File: src/rtl/gate_model_bist_ctrl.sv
// BIST controller for a combinational gate model. It drives an LFSR pattern
// onto the model inputs, holds each pattern for SETTLE cycles, compacts the
// model response into a 16-bit MISR, and compares the final signature with
// a golden value.
module gate_model_bist_ctrl #(
  parameter int SETTLE = 2
) (
  input  logic        clk,
  input  logic        rst,
  input  logic        start,
  input  logic [15:0] pat_count,
  input  logic [20:0] seed,
  input  logic [15:0] golden,
  output logic [20:0] vec,
  input  logic [9:0]  resp,
  output logic        busy,
  output logic        done,
  output logic [15:0] signature,
  output logic        pass
);

  typedef enum logic [2:0] {
    ST_IDLE    = 3'd0,
    ST_LOAD    = 3'd1,
    ST_APPLY   = 3'd2,
    ST_CAPTURE = 3'd3,
    ST_FINISH  = 3'd4
  } state_t;

  localparam logic [3:0] SETTLE_LAST = 4'(SETTLE - 1);

  state_t      state_q, state_d;
  logic [20:0] vec_q, vec_d;
  logic [20:0] seed_q, seed_d;
  logic [15:0] count_q, count_d;
  logic [15:0] sig_q, sig_d;
  logic [3:0]  settle_q, settle_d;
  logic        busy_q, busy_d;
  logic        done_q, done_d;
  logic        pass_q, pass_d;

  // MISR step with feedback polynomial 0x1021 and the response folded in
  function automatic logic [15:0] misr_next(input logic [15:0] sig, input logic [9:0] r);
    misr_next = {sig[14:0], 1'b0} ^ (sig[15] ? 16'h1021 : 16'h0000) ^ {6'b000000, r};
  endfunction

  // Fibonacci LFSR step for x^21 + x^19 + 1
  function automatic logic [20:0] lfsr_next(input logic [20:0] v);
    lfsr_next = {v[19:0], v[20] ^ v[18]};
  endfunction

  // Next-state and next-output computation for the whole controller
  always_comb begin
    state_d  = state_q;
    vec_d    = vec_q;
    seed_d   = seed_q;
    count_d  = count_q;
    sig_d    = sig_q;
    settle_d = settle_q;
    busy_d   = busy_q;
    done_d   = 1'b0;
    pass_d   = pass_q;
    case (state_q)
      ST_IDLE: begin
        if (start) begin
          state_d = ST_LOAD;
          busy_d  = 1'b1;
          count_d = pat_count;
          seed_d  = seed;
        end else begin
          busy_d  = 1'b0;
        end
      end
      ST_LOAD: begin
        // An all-zero seed would lock the LFSR, so substitute 1
        vec_d    = (seed_q == 21'd0) ? 21'h000001 : seed_q;
        sig_d    = 16'h0000;
        pass_d   = 1'b0;
        settle_d = 4'd0;
        if (count_q == 16'd0) begin
          state_d = ST_FINISH;
          busy_d  = 1'b0;
        end else begin
          state_d = ST_APPLY;
          busy_d  = 1'b1;
        end
      end
      ST_APPLY: begin
        if (settle_q == SETTLE_LAST) begin
          state_d  = ST_CAPTURE;
          settle_d = 4'd0;
        end else begin
          settle_d = settle_q + 4'd1;
        end
      end
      ST_CAPTURE: begin
        sig_d   = misr_next(sig_q, resp);
        vec_d   = lfsr_next(vec_q);
        count_d = count_q - 16'd1;
        // count_q == 1 means the decremented count reaches zero
        if (count_q == 16'd1) begin
          state_d = ST_FINISH;
          busy_d  = 1'b0;
        end else begin
          state_d = ST_APPLY;
          busy_d  = 1'b1;
        end
      end
      ST_FINISH: begin
        done_d  = 1'b1;
        pass_d  = (sig_q == golden);
        state_d = ST_IDLE;
        busy_d  = 1'b0;
      end
      default: begin
        state_d = ST_IDLE;
        busy_d  = 1'b0;
      end
    endcase
  end

  // State and output registers with synchronous reset
  always_ff @(posedge clk) begin
    if (rst) begin
      state_q  <= ST_IDLE;
      vec_q    <= 21'd0;
      seed_q   <= 21'd0;
      count_q  <= 16'd0;
      sig_q    <= 16'h0000;
      settle_q <= 4'd0;
      busy_q   <= 1'b0;
      done_q   <= 1'b0;
      pass_q   <= 1'b0;
    end else begin
      state_q  <= state_d;
      vec_q    <= vec_d;
      seed_q   <= seed_d;
      count_q  <= count_d;
      sig_q    <= sig_d;
      settle_q <= settle_d;
      busy_q   <= busy_d;
      done_q   <= done_d;
      pass_q   <= pass_d;
    end
  end

  assign vec       = vec_q;
  assign busy      = busy_q;
  assign done      = done_q;
  assign signature = sig_q;
  assign pass      = pass_q;

endmodule

File: config.mk
export PLATFORM = asap7
export DESIGN_NAME = gate_model_bist_ctrl
export DESIGN_NICKNAME = d
export VERILOG_FILES = /design/src/rtl/gate_model_bist_ctrl.sv
export SDC_FILE = /design/constraint.sdc
export NUM_CORES = 1
export LEC_CHECK = 0
export BUFFER_PORTS_ARGS = -buffer_cell BUFx2_ASAP7_75t_R
export CORE_MARGIN = 1.5
export CORE_UTILIZATION = 60
export CORNER = BC
export DETAILED_ROUTE_END_ITERATION = 16
export HOLD_SLACK_MARGIN = 12.0
export MAX_ROUTING_LAYER = M5
export PLACE_DENSITY = 0.94
export SLEW_MARGIN = 20
export SYNTH_ARGS = -nofsm -noshare
export SYNTH_HDL_FRONTEND = slang
export SYNTH_SLANG_ARGS = --single-unit
File: constraint.sdc
# times in ps, capacitances in fF
create_clock -name clk -period 430 [get_ports clk]
set_input_delay 43 -clock clk [delete_from_list [all_inputs] [get_ports clk]]
set_output_delay 43 -clock clk [all_outputs]
set_load 2 [all_outputs]
Yosys cells after proc, flatten, opt, wreduce, memory -nomap -nowiden
Index checks and enable logic that the tools add are counted.
{"block": "totals", "register_bits": 84, "in_bits": 66, "out_inout_bits": 40, "word_cells": 52}
{"block": "classes", "add_sub_neg": 2, "n_eq_ne": 9, "n_mux": 19, "bitwise": 3, "n_reduce_logical": 10}
{"cell": "16-bit case mux with 2 select lines", "n": 2}
{"cell": "21-bit case mux with 2 select lines", "n": 1}
{"cell": "21-bit logical NOT", "n": 1}
{"cell": "21-bit two-way mux", "n": 1}
{"cell": "16-bit by 1-bit == test with 1-bit output (second input constant)", "n": 1}
{"cell": "16-bit == test", "n": 1}
{"cell": "16-bit logical NOT", "n": 1}
{"cell": "16-bit two-way mux", "n": 1}
{"cell": "16-bit by 1-bit subtractor with 16-bit output (second input constant)", "n": 1}
{"cell": "16-bit by 10-bit bitwise XOR with 16-bit output", "n": 1}
{"cell": "16-bit by 13-bit bitwise XOR with 16-bit output", "n": 1}
{"cell": "13-bit two-way mux", "n": 1}
{"cell": "3-bit two-way mux", "n": 4}
{"cell": "3-bit case mux with 4 select lines", "n": 1}
{"cell": "4-bit case mux with 2 select lines", "n": 1}
{"cell": "2-bit nonzero test", "n": 4}
{"cell": "3-bit by 2-bit == test with 1-bit output (second input constant)", "n": 2}
{"cell": "2-bit AND reduction", "n": 3}
{"cell": "4-bit by 1-bit adder with 4-bit output (second input constant)", "n": 1}
{"cell": "4-bit by 1-bit == test with 1-bit output (second input constant)", "n": 1}
{"cell": "1-bit two-way mux", "n": 4}
{"cell": "4-bit two-way mux", "n": 1}
{"cell": "2-bit != test (second input constant)", "n": 2}
{"cell": "1-bit case mux with 4 select lines", "n": 1}
{"cell": "5 further kinds", "n": 5}

Logic depth before layout (Yosys ltp)
Gate-level depths: netlist of run 1.
{"block": "logic_depth", "word_depth": 4, "depth_mapped": 7, "depth_no_buf": 5}

Worst setup path after synthesis of run 1
Ideal clock, no wire load.
{"block": "synth_timing", "kind": "register -> register", "start": "register count_q[0]", "end": "register count_q[13]", "setup_time_ps": 10.1, "t_arrival_ps": 174.1, "required_time_ps": 419.9, "slack_ps": 245.8, "stages_incl_launch_ff": 6, "n_path_buf": 0, "synth_period_minus_slack_ps": 184.2, "path_cell_list": "DFFHQNx1 -> AND4x2 -> AND3x2 -> INVx2 -> OR4x1 -> OA211x2"}
{"block": "synth_between", "elab_chain_len": 2}
{"item": "start: declaration", "line": "35", "source": "logic [15:0] count_q, count_d;"}
{"item": "start signal: assignment", "line": "138", "source": "count_q <= count_d;"}
{"item": "16-bit by 1-bit subtractor with 16-bit output", "line": "99", "source": "count_d = count_q - 16'd1;"}
{"item": "16-bit case mux with 2 select lines", "line": "63", "source": "case (state_q)"}
No other way between the ends.
A chain may end at the register's enable or synchronous reset.

Worst setup path in the final report of run 1
{"block": "layout_timing", "start": "register state_q[1]", "end": "register seed_q[13]"}
{"block": "layout_between", "elab_chain_len": 2}
{"item": "start: declaration", "line": "32", "source": "state_t state_q, state_d;"}
{"item": "start signal: assignment", "line": "135", "source": "state_q <= state_d;"}
{"item": "3-bit logical NOT", "line": "63"}
{"item": "2-bit AND reduction (no source line)"}
{"item": "end signal: assignment", "line": "127", "source": "seed_q <= 21'd0;"}
{"item": "end signal: assignment", "line": "137", "source": "seed_q <= seed_d;"}
{"item": "end: declaration", "line": "34", "source": "logic [20:0] seed_q, seed_d;"}
No other way between the ends.

==> impl_metrics.json, run 1 <==
{
  "status": "finished, final reports clean",
  "synth_nets": 539,
  "detailroute.via_count": 4833,
  "irDropWorstVdd_mv": 3.38,
  "wl_um": 1370,
  "clockBufferDepth": 2,
  "hpwl_um": 979,
  "cts_resized": 0,
  "cts_tree": "done",
  "synth_area_leaders": "DFFHQNx1 38%, OA211x2 9.4%, XNOR2x2 7.0%",
  "cts-htree-levels": 3,
  "layout-drive-gt1-share_pct": 50.3,
  "postCtsSetupRepairBufs": 0,
  "finish.net_count": 649,
  "rsz0062_at_grt": "no",
  "antenna_left": 0,
  "pwr-share-clk_pct": 23.3,
  "hold_path.class": "input port to flop",
  "ys_seq_elements": 84,
  "power.density_nw_per_um2": 9420,
  "finalHoldViolCount": 0,
  "grt_pass1_wl_um": 2150,
  "min_period_ps": 263,
  "io_pins": 106,
  "area_delta_synth_final_pct": 16.3,
  "place_inst": 623,
  "groute.layer.m2.usage_pct": 20.5,
  "fmax_mhz": 3800,
  "ys_seq_area_share_pct": 38.0,
  "cts-root-buf": "BUFx2",
  "finalClockSkew_ps": 4.31,
  "worstPathCellList": "INVx2 > OR3x1 > BUFx3 > NAND2x1 > OA211x2",
  "overflow": 0,
  "m4_usage_pct": 2.48,
  "die_w_um": 13.4,
  "busiest_layer": "M2",
  "slowest_stage": "OR3x1",
  "routabilityCongestion": 0.590,
  "final_cells": 660,
  "via_per_inst": 7.32,
  "startpoint_type": "flop",
  "tightest_slew_ps": 215,
  "synth.top_cell.area_share_pct": 38.0,
  "worstPathArrival_ps": 302,
  "drtIter0Drc": 157,
  "ys_dominant_reg_cell": "DFFHQNx1",
  "synth_largest_area_cell": "DFFHQNx1",
  "p_comb_share_pct": 26.2,
  "syn_area_um2": 64.4,
  "p_sw_uw": 211,
  "setup_viol": 0,
  "netSwitchingFraction_pct": 29.8,
  "detail_route.wl_per_cell_um": 2.07,
  "async_flop_share_pct": 0,
  "port_buffers": 105,
  "postCtsHoldBufs": 1,
  "critPathCaptureType": "flop",
  "die-height_um": 13.4,
  "slew_headroom_pct": 32.8,
  "std_cell_rows": 37,
  "p_leak_uw": 0.0457,
  "worstPathMaxFanout": 43,
  "ys_types": 40,
  "finalCritPeriodShare_pct": 61.1,
  "final_util_pct": 72.7,
  "n_antenna_cell": 0,
  "syn_inst": 473,
  "fin_tns_setup_ps": 0,
  "start_util_pct": 62.5,
  "clock_latency_ps": 48,
  "grt_pass1_vias": 4512,
  "power_uw": 705,
  "drcViolationCount": 0,
  "cts.sinks": 84,
  "max_cap_violations": 0,
  "cp.required_ps": 469,
  "numCtsBuffers": 9,
  "worstSetupPathType": "flop to flop",
  "synth_area_per_cell_um2": 0.136,
  "grt_usage_pct": 11.9,
  "ys_warn_count": 1,
  "seq_power_share_pct": 50.5,
  "grt_max_degree": 50,
  "clk_pin_slew_ps": 28,
  "drv_slew": 0,
  "die-area_um2": 178,
  "coreArea_um2": 103,
  "grtUsagem3_pct": 17.6,
  "dr.pass1.iters": 4,
  "p_int_uw": 495,
  "max_stage_delay_ps": 59,
  "hold-worst-slack_ps": 17.8
}
==> placed cells by master, fill, tap and decap left out, drive strengths merged, types with 3 or more instances in the layout <==
cell type | netlist | final
AND3 | 10 | 10
OR3 | 6 | 6
XNOR2 | 28 | 28
OA211 | 52 | 52
AND4 | 11 | 11
INV | 60 | 61
AO22 | 15 | 15
NAND2 | 32 | 32
OA21 | 13 | 13
AND2 | 19 | 19
AO21 | 12 | 12
OR2 | 23 | 23
XOR2 | 3 | 3
NOR2 | 9 | 9
DFFHQN | 84 | 84
AOI21 | 8 | 8
AO32 | 5 | 5
BUF | 33 | 145
OR4 | 7 | 7
AOI211 | 25 | 25
AND5 | 8 | 8
==> layer usage <==
metal	routed length, µm	up-vias
M4	127	94
M7	0	-
M3	652	357
M2	497	2502
M6	0	0
M5	90	0
M1	-	1880
==> path summary, 6_finish.rpt <==
kind	startpoint	to	slack [ps]	cells after the start
max	state_q[1]$_SDFFE_PP0P_	seed_q[13]$_SDFFE_PP0P_	167	5
min	pat_count[11]	count_q[11]$_SDFFE_PP0P_	18	3
min reg2reg	vec[11]$_SDFFE_PP0P_	vec[11]$_SDFFE_PP0P_	44	1
max reg2reg	state_q[1]$_SDFFE_PP0P_	seed_q[13]$_SDFFE_PP0P_	167	5
==> state kept, by name, indices dropped and copies added (netlist names) <==
register	count
seed_q	21
pass	1
count_q	16
vec	21
done	1
signature	16
state_q	3
busy	1
settle_q	4
==> Yosys cell counts, types with 3 or more instances <==
cell,count
DFFHQNx1,84
INVx1,57
OA211x2,52
NAND2x1,31
XNOR2x2,28
AOI211x1,25
BUFx2,23
OR2x2,23
AND2x2,19
AO22x1,15
OA21x2,13
AO21x1,11
AND4x1,10
NOR2x1,9
AND3x1,8
AOI21x1,8
AND5x1,7
OR4x1,7
OR3x1,6
AO32x1,5
BUFx3,5
INVx2,3
==> cell type report <==
class                   count  area (µm²)
inverters                  60        2.67
repair buffers            132        9.68
well taps                  74        2.16
fillers                   483        28.2
multi-input cells         296        34.5
flip-flops and latches     84        24.5
clock inverters             1      0.0729
clock buffers              13        1.31
==> through the flow <==
step                      cell area (µm²)  setup WS, ps
after floorplan                      64.4           246
after global placement               71.8           190
after detailed placement             71.8           185
after CTS                            73.3           186
after global routing                 74.9           163
final                                74.9           167
==> cell families (layout without fill, tap and decap cells) <==
group	Yosys count	after routing	synth area share, %
and+or+nand+nor	128	128	18.8
buffers and inverters	93	206	8.40
xor gates and xnor gates	31	31	7.74
AOI/OAI and AO/OA	137	137	27.0
DFF	84	84	38.0
==> worst max-delay path, delay by kind of cell (launching register included) <==
kind | cells | cell delay, ps
simple gates | 2 | 81
buf+inv | 2 | 74
flops | 1 | 45
compound gates | 1 | 22
==> power by group through the flow <==
stage | Sequential [µW] | Clock [µW] | Combinational, µW
final | 356 | 164 | 185
after global routing | 358 | 174 | 193
after CTS | 356 | 165 | 180
after detailed placement | 367 | 0 | 178
after global placement | 366 | 0 | 176
after floorplan | 362 | 0 | 152
(Power assumes the default switching activity.)
==> run 2: changes to the inputs <==
CORE_UTILIZATION = 56   (was 60)
PLACE_DENSITY = 0.89   (was 0.94)
clock period = 270 ps   (was 430 ps; I/O delays follow)
==> run 2 against run 1 <==
Compared with the run above: highest routed layer unchanged; via count rose by 4.5%; non-clock buffer count rose by 43; clock-buffer cell count fell by 1; fmax rose by 19%; total power rose by 84%.
==> impl_metrics.json, run 2 (same netlist as run 1, synthesis figures left out) <==
{
  "clockBufferDepth": 2,
  "worstSetupPathType": "flop to flop",
  "wl_um": 1470,
  "drcViolationCount": 0,
  "tightest_slew_ps": 118,
  "place_ws_ps": 54.6,
  "hold_path_depth": 4,
  "final_common_cell": "BUFx2",
  "r2r_cells": 5,
  "design_area_um2": 79.5,
  "cts.sinks": 84,
  "start_util_pct": 57.2,
  "power.density_nw_per_um2": 16300,
  "worst-path-stages": 5,
  "max_cap_violations": 0,
  "port_buffers": 105,
  "antenna_left": 0,
  "cts-root-buf": "BUFx4",
  "cts_resized": 0,
  "irDropWorstVdd_mv": 9.44,
  "grt_pass1_wl_um": 2350,
  "cts-htree-levels": 3,
  "grt_pass1_vias": 4919,
  "n_antenna_cell": 0,
  "cp.required_ps": 306,
  "final_cells": 708,
  "status": "finished, final reports clean",
  "grt_max_degree": 39,
  "place_area_um2": 72.5,
  "power_uw": 1300,
  "setup_ws_ps": 49.4,
  "max_stage_delay_ps": 71,
  "finalHoldViolCount": 0,
  "finalClockSkew_ps": 3.97,
  "dr.pass1.iters": 4,
  "hpwl_um": 1030,
  "worstPathArrival_ps": 257,
  "overflow": 0,
  "area_delta_synth_final_pct": 23.5,
  "fin_tns_setup_ps": 0,
  "setup_viol": 0,
  "io_pins": 106,
  "grt_usage_pct": 12.2,
  "crit_buf_inv": 1,
  "layout-drive-gt1-share_pct": 53.8,
  "drtIter0Drc": 148,
  "fmax_mhz": 4530,
  "startpoint_type": "flop",
  "die-height_um": 13.7,
  "p_leak_uw": 0.0492,
  "drv_slew": 0,
  "coreArea_um2": 113,
  "final_cell_mix": "166 x BUFx2, 84 x DFFHQNx1, 57 x INVx1",
  "numCtsBuffers": 9,
  "slew_headroom_pct": 63.1,
  "finish.net_count": 692,
  "finalCritPeriodShare_pct": 81.7,
  "detail_route.wl_per_cell_um": 2.07,
  "rsz0062_at_grt": "no",
  "detailroute.via_count": 5049,
  "via_per_inst": 7.13,
  "filler_cell_count": 509,
  "crit_family": "flip-flops",
  "die-area_um2": 188,
  "critPathCaptureType": "flop",
  "clk_pin_slew_ps": 20,
  "die_w_um": 13.7,
  "routabilityCongestion": 0.618,
  "cts_tree": "done",
  "clock_latency_ps": 50,
  "std_cell_rows": 39,
  "worstPathCellList": "NAND2x2 > OR3x1 > BUFx3 > OA211x2 > AOI211x1",
  "worstPathMaxFanout": 13,
  "min_period_ps": 221,
  "hold_path.class": "input port to flop",
  "place_inst": 632,
  "slowest_stage": "DFFHQNx1"
}
==> run 2: cell types whose count changed in the layout (fill, tap and decap cells not counted) <==
cell	change
BUFx2	+26
INVx6	+3
BUFx3	+3
BUFx24	+2
BUFx4	+9
BUFx6f	+2
INVx3	-1
==> run 2: worst min-delay path, cell delays in order <==
cell and delay [ps]:
BUFx2 10, BUFx2 12, OA21x2 16, OA21x2 11
==> run 2: what timing repair did <==
item                      4_1_cts  5_1_grt
hold endpoints to repair       38        0
setup buffers                   0        0
hold buffers                   61        0
==> run 2: power by group <==
part / internal, µW / leakage, µW / switching (µW)
Sequential: 524 / 0.0137 / 42.2
Combinational: 165 / 0.0332 / 147
Clock: 237 / 0.00235 / 184
Total: 927 / 0.0492 / 373
==> run 2: final cells by class <==
class | instances | area, µm² | area share, %
repair buffers | 175 | 13.0 | 16.4
clock buffers | 12 | 2.23 | 2.81
well taps | 78 | 2.27 | 2.86
flip-flops and latches | 84 | 24.5 | 30.8
inverters | 60 | 2.67 | 3.36
multi-input cells | 296 | 34.5 | 43.4
clock inverters | 3 | 0.350 | 0.440
==> run 2: final timing paths <==
| check | startpoint | end | slack [ps] |
|---|---|---|---|
| hold / removal | pat_count[5] | count_q[5]$_SDFFE_PP0P_ | 15 |
| hold reg to reg | vec[2]$_SDFFE_PP0P_ | vec[2]$_SDFFE_PP0P_ | 43 |
| setup / recovery | state_q[2]$_SDFFE_PP0P_ | count_q[11]$_SDFFE_PP0P_ | 49 |
| setup reg to reg | state_q[2]$_SDFFE_PP0P_ | count_q[11]$_SDFFE_PP0P_ | 49 |
==> run 2: per-stage QoR <==
step	utilization [%]	hold WS, ps
3_5_place_dp	64.4	42.6
4_1_cts	70.6	12.8
5_1_grt	70.6	12.5
3_3_place_gp	64.4	42.6
2_1_floorplan	-	30.7
6_report	70.6	14.6
==> run 2: layer usage <==
layer / up-vias / wire length (µm) / GRT usage (%)
M7: - / 0 / -
M6: 0 / 0 / -
M5: 0 / 99 / 4.87
M4: 90 / 113 / 2.25
M3: 336 / 730 / 19.1
M2: 2656 / 523 / 19.5
M1: 1967 / - / -
==> run 3: changes to the inputs <==
clock period = 230 ps   (was 270 ps; I/O delays follow)
==> run 3 against run 2 <==
Compared with the run above: global-route usage increased by 0.30 points; hold slack worse by 1.3 ps; sequential share of layout area fell by 0.46 points; final area rose by 1.5%; critical path type unchanged; highest routed layer unchanged.
==> impl_metrics.json, run 3 (same netlist as run 1, synthesis figures left out) <==
{
  "clk_pin_slew_ps": 20,
  "final_util_pct": 71.7,
  "finish.net_count": 707,
  "dr.pass1.iters": 4,
  "finalCritPeriodShare_pct": 91.1,
  "numCtsBuffers": 9,
  "hold-worst-slack_ps": 13.3,
  "cp.required_ps": 272,
  "tightest_slew_ps": 99.6,
  "setup_viol": 0,
  "busiest_layer": "M3",
  "die_w_um": 13.7,
  "std_cell_rows": 39,
  "io_pins": 106,
  "coreArea_um2": 113,
  "place_inst": 636,
  "final_common_cell": "BUFx2",
  "worstPathArrival_ps": 251,
  "drt-m2-wl_um": 527,
  "fin_tns_setup_ps": 0,
  "status": "finished, final reports clean",
  "m4_length_um": 124,
  "finalClockSkew_ps": 3.31,
  "rsz0062_at_grt": "no",
  "startpoint_type": "flop",
  "via_per_inst": 7.11,
  "layout-drive-gt1-share_pct": 54.9,
  "m4_usage_pct": 2.43,
  "irDropWorstVdd_mv": 9.93,
  "groute.layer.m2.usage_pct": 19.6,
  "drv_slew": 0,
  "hold_path.class": "input port to flop",
  "clock_latency_ps": 50,
  "p_leak_uw": 0.0503,
  "grt_pass1_wl_um": 2400,
  "setup_ws_ps": 20.5,
  "worstPathMaxFanout": 42,
  "overflow": 0,
  "worstSetupPathType": "flop to flop",
  "postCtsSetupRepairBufs": 0,
  "n_antenna_cell": 0,
  "max_cap_violations": 0,
  "antenna_left": 0,
  "detail_route.wl_per_cell_um": 2.09,
  "cts_tree": "done",
  "final_cells": 723,
  "critPathCaptureType": "flop",
  "slew_headroom_pct": 68.9,
  "drtIter0Drc": 171,
  "cts-htree-levels": 3,
  "die-area_um2": 188,
  "fmax_mhz": 4770,
  "final_cell_mix": "177 x BUFx2, 84 x DFFHQNx1, 57 x INVx1",
  "grt_usage_pct": 12.5,
  "drcViolationCount": 0,
  "grtUsagem3_pct": 19.9,
  "grt_max_degree": 43,
  "grt_pass1_vias": 4978,
  "finalHoldViolCount": 0,
  "wl_m3_um": 758,
  "start_util_pct": 57.2,
  "wl_um": 1510,
  "port_buffers": 105,
  "place_ws_ps": 31.2,
  "min_period_ps": 210,
  "routabilityCongestion": 0.608,
  "hpwl_um": 1060,
  "cts.sinks": 84,
  "postCtsHoldBufs": 70,
  "area_delta_synth_final_pct": 25.4,
  "cts_resized": 0,
  "clockBufferDepth": 2,
  "die-height_um": 13.7,
  "cts-root-buf": "BUFx4",
  "power.density_nw_per_um2": 19100,
  "detailroute.via_count": 5142
}
run 3: final cells by class:
class	count	area, µm²
Fill cell	478	31.9
Sequential cell	84	24.5
Tap cell	78	2.27
Clock buffer	13	2.46
Clock inverter	2	0.175
Inverter	60	2.67
Multi-Input combinational cell	296	34.5
Timing Repair Buffer	190	14.2
run 3: critical path, stage by stage, from the launching register on:
cell and delay [ps]:
DFFHQNx1 70, NAND2x2 17, OR3x1 28, BUFx6f 23, NAND2x1 20, OA211x2 23
run 3: final timing paths:
path	depth (start not counted)	slack [ps]	to	start
worst max-delay path	5	20	seed_q[11]$_SDFFE_PP0P_	state_q[2]$_SDFFE_PP0P_
worst min-delay path	4	13	count_q[12]$_SDFFE_PP0P_	pat_count[12]
worst max register to register	5	20	seed_q[11]$_SDFFE_PP0P_	state_q[2]$_SDFFE_PP0P_
worst min register to register	1	43	vec[5]$_SDFFE_PP0P_	vec[5]$_SDFFE_PP0P_
run 3: per-stage QoR:
step / area [µm²] / power, µW
global placement: 72.8 / 1020
finish: 80.7 / 1550
global route: 80.7 / 1580
floorplan: 64.4 / 960
detailed placement: 72.8 / 1030
CTS: 80.6 / 1540
run 3: report_power, final:
group          total, µW  internal (µW)  switching (µW)
combinational        373            199             174
clock                506            301             205
sequential           667            616            50.8
run 3: layer usage:
metal  share of wire (%)  up-vias
M7                     0        -
M6                     0        0
M5                   6.9        0
M4                   8.2       94
M3                    50      344
M2                    35     2707
M1                     -     1997
